==> src/rtl/sp1_ram_copier.sv <==
// sp1_ram_copier: COPY/FILL block engine; start/op/src/dst/len/pattern in, busy/done out, owns sp1_ram port cs/we/adrs/din with dout back
module sp1_ram_copier #(
  parameter int AW = 8,
  parameter int DW = 32,
  parameter int DS = 256
) (
  input  logic          clk,
  input  logic          rst,
  input  logic          start,
  input  logic          op,
  input  logic [AW-1:0] src,
  input  logic [AW-1:0] dst,
  input  logic [AW:0]   len,
  input  logic [DW-1:0] pattern,
  output logic          busy,
  output logic          done,
  output logic          cs,
  output logic          we,
  output logic [AW-1:0] adrs,
  output logic [DW-1:0] din,
  input  logic [DW-1:0] dout
);
  localparam int CW = $clog2(DS + 1) > AW + 1 ? $clog2(DS + 1) : AW + 1;
  localparam logic [2:0] IDLE = 3'd0, RD = 3'd1, WR = 3'd2, FIL = 3'd3, FIN = 3'd4;
  logic [2:0]    state_q, state_d;
  logic          op_q, op_d;
  logic [AW-1:0] src_q, src_d, dst_q, dst_d;
  logic [AW:0]   len_q, len_d;
  logic [DW-1:0] pat_q, pat_d;
  logic [CW-1:0] i_q, i_d, i_nx;
  always_comb begin
    {op_d, src_d, dst_d, len_d, pat_d} = {op_q, src_q, dst_q, len_q, pat_q};
    i_d = i_q;
    state_d = state_q;
    i_nx = i_q + 1'b1;
    if (state_q == IDLE && start) begin
      {op_d, src_d, dst_d, len_d, pat_d} = {op, src, dst, len, pattern};
      i_d = '0;
      state_d = len == '0 ? FIN : op ? FIL : RD;
    end else if (state_q == RD) begin
      state_d = WR;
    end else if (state_q == WR || state_q == FIL) begin
      i_d = i_nx;
      state_d = i_nx == CW'(len_q) ? FIN : op_q ? FIL : RD;
    end else if (state_q == FIN) begin
      state_d = IDLE;
    end
  end
  always_ff @(posedge clk or posedge rst) begin
    if (rst) begin
      state_q <= IDLE;
      op_q <= 1'b0;
      src_q <= '0;
      dst_q <= '0;
      len_q <= '0;
      pat_q <= '0;
      i_q <= '0;
    end else begin
      state_q <= state_d;
      op_q <= op_d;
      src_q <= src_d;
      dst_q <= dst_d;
      len_q <= len_d;
      pat_q <= pat_d;
      i_q <= i_d;
    end
  end
  always_comb begin
    busy = state_q == RD || state_q == WR || state_q == FIL;
    done = state_q == FIN;
    cs = busy;
    we = state_q == WR || state_q == FIL;
    adrs = state_q == RD ? src_q + i_q[AW-1:0] : we ? dst_q + i_q[AW-1:0] : '0;
    din = state_q == WR ? dout : state_q == FIL ? pat_q : '0;
  end
endmodule
==> config.mk <==
export PLATFORM = ihp-sg13g2
export DESIGN_NAME = sp1_ram_copier
export DESIGN_NICKNAME = d
export VERILOG_FILES = /design/src/rtl/sp1_ram_copier.sv
export SDC_FILE = /design/constraint.sdc
export NUM_CORES = 1
export LEC_CHECK = 0
export CORE_MARGIN = 35
export CORE_UTILIZATION = 25
export DETAILED_ROUTE_END_ITERATION = 10
export DONT_BUFFER_PORTS = 1
export GPL_ROUTABILITY_DRIVEN = 0
export PLACE_DENSITY = 0.35
export SKIP_LAST_GASP = 1
export SLEW_MARGIN = 20
export SYNTH_ARGS = -nofsm -noshare
export SYNTH_HDL_FRONTEND = slang
export SYNTH_SLANG_ARGS = --single-unit
==> constraint.sdc <==
create_clock -name clk -period 2.2 [get_ports clk]
set_input_delay 0.22 -clock clk [delete_from_list [all_inputs] [get_ports clk]]
set_output_delay 0.22 -clock clk [all_outputs]
set_load 0.01 [all_outputs]
==> results of run 1 <==
==> stage by stage <==
step	cell area [um2]	cells	setup slack [ns]
4_1_cts	8680	534	0.242
3_5_place_dp	7860	506	0.564
3_3_place_gp	7860	506	0.590
2_1_floorplan	7840	493	0.551
5_1_grt	8680	534	0.123
6_report	8680	534	0.303
==> flip-flops by register name, indices dropped and copies added (netlist names) <==
name     flops
dst_q        8
len_q        9
op_q         1
state_q      3
i_q          9
pat_q       32
src_q        8
==> critical path, delay by kind of cell (launching register included) <==
family | cells | cell delay [ns]
AND/OR/NAND/NOR | 1 | 0.15
flip-flops | 1 | 0.23
AO/OA/AOI/OAI | 1 | 0.11
buffers and inverters | 5 | 0.87
==> synth_stat cells <==
| master | instances |
|---|---|
| a21o_1 | 4 |
| a21oi_1 | 47 |
| a221oi_1 | 3 |
| a22oi_1 | 6 |
| and2_1 | 3 |
| and3_1 | 1 |
| and4_1 | 2 |
| buf_1 | 22 |
| buf_2 | 11 |
| buf_4 | 1 |
| buf_8 | 3 |
| dfrbpq_1 | 70 |
| inv_1 | 12 |
| mux2_1 | 57 |
| nand2_1 | 99 |
| nand2b_1 | 11 |
| nand3_1 | 11 |
| nand3b_1 | 6 |
| nand4_1 | 6 |
| nor2_1 | 26 |
| nor2_2 | 1 |
| nor2b_1 | 4 |
| nor3_1 | 7 |
| nor3_2 | 1 |
| nor4_1 | 4 |
| nor4_2 | 3 |
| o21ai_1 | 35 |
| or2_1 | 4 |
| or3_1 | 2 |
| xnor2_1 | 20 |
| xor2_1 | 11 |
==> cell type report <==
cell class                 instances  area [um2]  area share
clock buffer                      17         749      0.0863
clock inverter                    10        54.4     0.00627
inverter                          12        65.3     0.00752
multi-input combinational        374        4000       0.461
sequential                        70        3430       0.395
timing repair buffer              51         383      0.0441
==> cell families (layout without fill, tap and decap cells) <==
| family | Yosys count | count (layout) | synth area share |
|---|---|---|---|
| AND/OR/NAND/NOR | 191 | 191 | 0.206 |
| AO/OA/AOI/OAI | 95 | 95 | 0.115 |
| flip-flops | 70 | 70 | 0.437 |
| multiplexers | 57 | 57 | 0.132 |
| buffers and inverters | 49 | 90 | 0.0523 |
| XOR/XNOR | 31 | 31 | 0.0574 |
==> power groups by stage <==
stage | sequential [W] | clock, W | combinational (W)
4_1_cts | 0.00168 | 0.00162 | 0.0000251
2_1_floorplan | 0.00170 | 0 | 0.0000127
3_3_place_gp | 0.00170 | 0 | 0.0000238
3_5_place_dp | 0.00170 | 0 | 0.0000238
6_report | 0.00168 | 0.00158 | 0.0000235
5_1_grt | 0.00168 | 0.00167 | 0.0000274
==> layer usage <==
| layer | track usage | part of all wire |
|---|---|---|
| Metal2 | 0.0989 | 0.48 |
| Metal3 | 0.0818 | 0.51 |
| Metal4 | 0 | 0.012 |
| Metal5 | 0 | 0 |
==> final timing paths <==
check / slack, ns / cells past startpoint / from / endpoint
worst max register to register: 0.56 / 7 / i_q[1] / state_q[0]
min in group asynchronous: 0.26 / 1 / rst / dst_q[6]
max in group asynchronous: 1.36 / 4 / rst / pat_q[17]
worst max-delay path: 0.30 / 7 / state_q[2] / din[7]
worst min-delay path: 0.03 / 2 / dst[0] / dst_q[0]
worst min register to register: 0.30 / 1 / i_q[8] / i_q[8]
==> timing repair <==
action | CTS | global route
hold buffers | 1 | 0
endpoints found under the setup margin | 0 | 0
endpoints found under the hold margin | 1 | 0
==> impl_metrics.json, run 1 <==
{
  "start_util": 0.255,
  "wl_um": 20600,
  "p_per_area_nw_per_um2": 378,
  "max_cap_violations": 0,
  "period_share": 0.862,
  "dieWidth_um": 247,
  "clkTransAtPathRegs_ns": 0.03,
  "p_sw_frac": 0.151,
  "drive_gt1_frac": 0.0449,
  "layout_common_cells": "nand2_1 (99), dfrbpq_1 (70), mux2_1 (57)",
  "drv_fanout": 1,
  "layout_commonest_cell": "nand2_1",
  "drt-metal2-wl_um": 9940,
  "core_um2": 30700,
  "drv_slew": 0,
  "rows": 46,
  "clock_sinks": 70,
  "crit_chain": "buf_1 -> nand2b_1 -> buf_1 -> buf_1 -> buf_1 -> buf_1 -> a21oi_1",
  "grt-ovfl-total": 0,
  "route.metal3.wl_um": 10400,
  "p_leak_nw": 1420,
  "die_y_um": 247,
  "tap_cells": 0,
  "drc_errors": 0,
  "holdWs_ns": 0.0280,
  "portBuffers": 0,
  "ys_ff_latch": 70,
  "htree_num_levels": 4,
  "synthCells": 493,
  "dieArea_um2": 61100,
  "synth.distinct_cells": 31,
  "synth_largest_area_cell": "dfrbpq_1",
  "grt_max_degree": 17,
  "ys_warn_count": 1,
  "combPwrFrac": 0.007,
  "ys_seq_area_frac": 0.437,
  "post-cts-setup-buffers": 0,
  "hold_class": "in -> reg",
  "finish.utilization": 0.283,
  "internal-power_w": 0.00279,
  "crit_type": "reg -> out",
  "tightest_slew_ns": 0.318,
  "timing.fmax_mhz": 527,
  "tns_ns": 0,
  "num-nets-final": 619,
  "path_common_cell": "buf_1",
  "cts_buffer_depth": 2,
  "cp_data_required_time_ns": 1.98,
  "max_stage_delay_ns": 0.23,
  "startpoint_type": "flop",
  "irDropWorstVdd_mv": 4.64,
  "antenna_cells": 0,
  "rsz0062_at_grt": "false",
  "arrival_ns": 1.68,
  "layout_min_cycle_time_ns": 1.90,
  "initialDrtViolationCount": 130,
  "violations": "max-fanout violations",
  "syn_avg_cell_area_um2": 15.9,
  "metal4RoutedLength_um": 249,
  "avgRoutedWirePerCell_um": 38.6,
  "avgViaCountPerCell": 6.38,
  "pwr-share-seq": 0.513,
  "grt_pass1_vias": 3639,
  "post-dp-hpwl_um": 17200,
  "insertion_delay_ns": 0.29,
  "cp_slowest_cell": "dfrbpq_1",
  "root_buffer": "buf_8",
  "totalPowerFinal_w": 0.00329,
  "area_growth_pct": 10.7,
  "hold_viol": 0,
  "ios": 137,
  "via_count": 3407,
  "cts_made_buffers": 17,
  "antenna_left": 0,
  "path_max_fanout": 8,
  "antenna_found_initial": 0,
  "p_clk_frac": 0.480,
  "synthesis.nets": 586,
  "p_sw_w": 0.000495,
  "track_usage": 0.0448,
  "cp-end-kind": "primary output",
  "synth.top_cell.area_share": 0.437,
  "cts_resized": 0,
  "grt_pass1_wl_um": 29400,
  "max-slew-margin-rel": 0.873,
  "netlist_area_um2": 7840,
  "status": "finished, violations left",
  "synth.area.top_cells": "dfrbpq_1 (44%), mux2_1 (13%), nand2_1 (9.2%)",
  "tritoncts": "built",
  "setup_viol": 0,
  "drt_pass1_iterations": 4,
  "fillCellCount": 2077,
  "skew_ns": 0.00396
}
Note: power is estimated with default switching activity, not from simulation.
==> run 2, diff against run 1 <==
- ABC_AREA: unset -> 1
- PLACE_DENSITY: 0.35 -> 0.36
==> impl_metrics.json, run 2 <==
{
  "status": "finished, violations left",
  "violations": "max-fanout violations",
  "drc_errors": 0,
  "hold_class": "in -> reg",
  "area_growth_pct": 14.8,
  "drv_slew": 0,
  "placed_cells": 543,
  "period_share": 0.852,
  "synth.top_cell.area_share": 0.478,
  "cts_made_buffers": 17,
  "skew_ns": 0.00241,
  "max_cap_violations": 0,
  "die_y_um": 239,
  "startpoint_type": "flop",
  "tap_cells": 0,
  "start_util": 0.255,
  "route.metal3.wl_um": 8930,
  "metal4RoutedLength_um": 29,
  "top_regs": "pat_q (32), i_q (9), len_q (9)",
  "rsz0062_at_grt": "false",
  "drive_gt1_frac": 0.0982,
  "dieWidth_um": 239,
  "grt_pass1_vias": 3648,
  "cp-end-kind": "primary output",
  "initialDrtViolationCount": 82,
  "syn_avg_cell_area_um2": 14.2,
  "core_um2": 28100,
  "antenna_left": 0,
  "post-cts-setup-buffers": 0,
  "track_usage": 0.0447,
  "synth.distinct_cells": 27,
  "yosysMostFrequentCell": "nand2_1",
  "fin_cells": 570,
  "rows": 44,
  "totalPowerFinal_w": 0.00319,
  "clkTransAtPathRegs_ns": 0.03,
  "synthCells": 504,
  "holdBufCountCts": 0,
  "wl_um": 18700,
  "insertion_delay_ns": 0.30,
  "netlist_area_um2": 7180,
  "grt_pass1_wl_um": 27700,
  "p_leak_nw": 1280,
  "synth.area.top_cells": "dfrbpq_1 (48%), nand2_1 (10%), o21ai_1 (8.2%)",
  "synthesis.nets": 597,
  "avgRoutedWirePerCell_um": 32.9,
  "post-dp-hpwl_um": 15800,
  "top_register": "pat_q",
  "avgViaCountPerCell": 5.59,
  "layout_commonest_cell": "nand2_1",
  "hold_viol": 0,
  "drt_pass1_iterations": 4,
  "antenna_cells": 0,
  "crit_type": "reg -> out",
  "grt_max_degree": 17,
  "finish.utilization": 0.293,
  "tightest_slew_ns": 0.341,
  "layout_min_cycle_time_ns": 1.87,
  "tns_ns": 0,
  "ys_warn_count": 1,
  "fillCellCount": 1937,
  "cts_resized": 0,
  "ys_seq_area_frac": 0.478,
  "path_max_fanout": 8,
  "p_per_area_nw_per_um2": 387,
  "yosys-top-cells-count": "nand2_1 (101), dfrbpq_1 (70), inv_1 (66), o21ai_1 (65), nor2_1 (51)",
  "htree_num_levels": 4,
  "root_buffer": "buf_8",
  "antenna_found_initial": 0,
  "num-nets-final": 655,
  "ys_ff_latch": 70,
  "cp_data_required_time_ns": 1.98,
  "arrival_ns": 1.65,
  "drt-metal2-wl_um": 9780,
  "drv_fanout": 1,
  "clock_sinks": 70,
  "timing.fmax_mhz": 534,
  "via_count": 3189,
  "max-slew-margin-rel": 0.864,
  "grt-ovfl-total": 0,
  "regArea_um2": 3430,
  "synth_largest_area_cell": "dfrbpq_1",
  "synth_ff_type": "dfrbpq_1",
  "portBuffers": 0,
  "dieArea_um2": 57300,
  "largest_reg_flops": 32,
  "setup_viol": 0,
  "placed_area_um2": 7440,
  "multi_input_area_um2": 3090,
  "tritoncts": "built",
  "fin_area_um2": 8240,
  "layout_common_cells": "nand2_1 (101), inv_1 (76), dfrbpq_1 (70)",
  "irDropWorstVdd_mv": 7.69,
  "ios": 137,
  "cts_buffer_depth": 2
}
==> run 2: cell types whose count changed after synthesis, sizes merged, moves of 7 or more <==
cell / before / now
nor3: 8 / 1
inv: 12 / 66
nand2: 99 / 107
mux2: 57 / 13
xnor2: 20 / 8
nor2: 27 / 53
o21ai: 35 / 65
nand3: 11 / 18
buf: 37 / 28
nand2b: 11 / 4
==> run 2: cell families (layout without fill, tap and decap cells) <==
group | count (synthesis) | after routing | synth area share
and+or+nand+nor | 193 | 193 | 0.210
AOI/OAI and AO/OA | 111 | 111 | 0.141
buffers and inverters | 94 | 160 | 0.0920
DFF | 70 | 70 | 0.478
xor gates and xnor gates | 23 | 23 | 0.0465
muxes | 13 | 13 | 0.0329
==> run 2: metrics by stage <==
stage                     hold WS (ns)  worst slack, ns
after floorplan                  0.268            0.551
after global placement           0.282            0.566
final                           0.0381            0.326
after global routing            0.0139           0.0229
after CTS                       0.0149            0.233
after detailed placement         0.283            0.574
==> run 2: layout make-up <==
cell class / instances / share of cell area
clock buffers: 17 / 0.0909
clock inverters: 10 / 0.00661
inverters: 66 / 0.0436
multi-input cells: 340 / 0.375
flip-flops and latches: 70 / 0.416
repair buffers: 67 / 0.0680
==> run 2: power breakdown <==
group	switching (W)	internal, W
Combinational	0.0000219	0.00000491
Clock	0.000470	0.00110
Sequential	0	0.00159
Total	0.000492	0.00270
==> run 2: final timing paths <==
kind	startpoint	endpoint	slack, ns	cells after the start
hold reg to reg	len_q[1]	len_q[1]	0.29	2
min in group asynchronous	rst	pat_q[15]	0.23	1
max in group asynchronous	rst	len_q[1]	1.47	3
setup / recovery	i_q[0]	adrs[7]	0.33	13
setup reg to reg	i_q[0]	state_q[1]	0.65	9
hold / removal	pattern[15]	pat_q[15]	0.04	2
==> run 2: critical path, stage by stage (launching register included) <==
cell and delay [ns]:
dfrbpq_1 0.27, nand2_1 0.13, o21ai_1 0.17, nand2_1 0.10, nand2_2 0.06, nand2_2 0.06, nand3_1 0.06, nand3_1 0.11
nand2_1 0.09, nand2_2 0.07, nand2_1 0.04, nand2b_1 0.05, nand3_1 0.04, nand2_1 0.10
==> run 2: per-layer routing <==
| metal | GRT usage | vias to the layer above | share of wire |
|---|---|---|---|
| Metal5 | 0 | - | 0 |
| Metal4 | 0 | 0 | 0.0015 |
| Metal3 | 0.0780 | 6 | 0.48 |
| Metal2 | 0.103 | 1399 | 0.52 |
| Metal1 | - | 1784 | - |
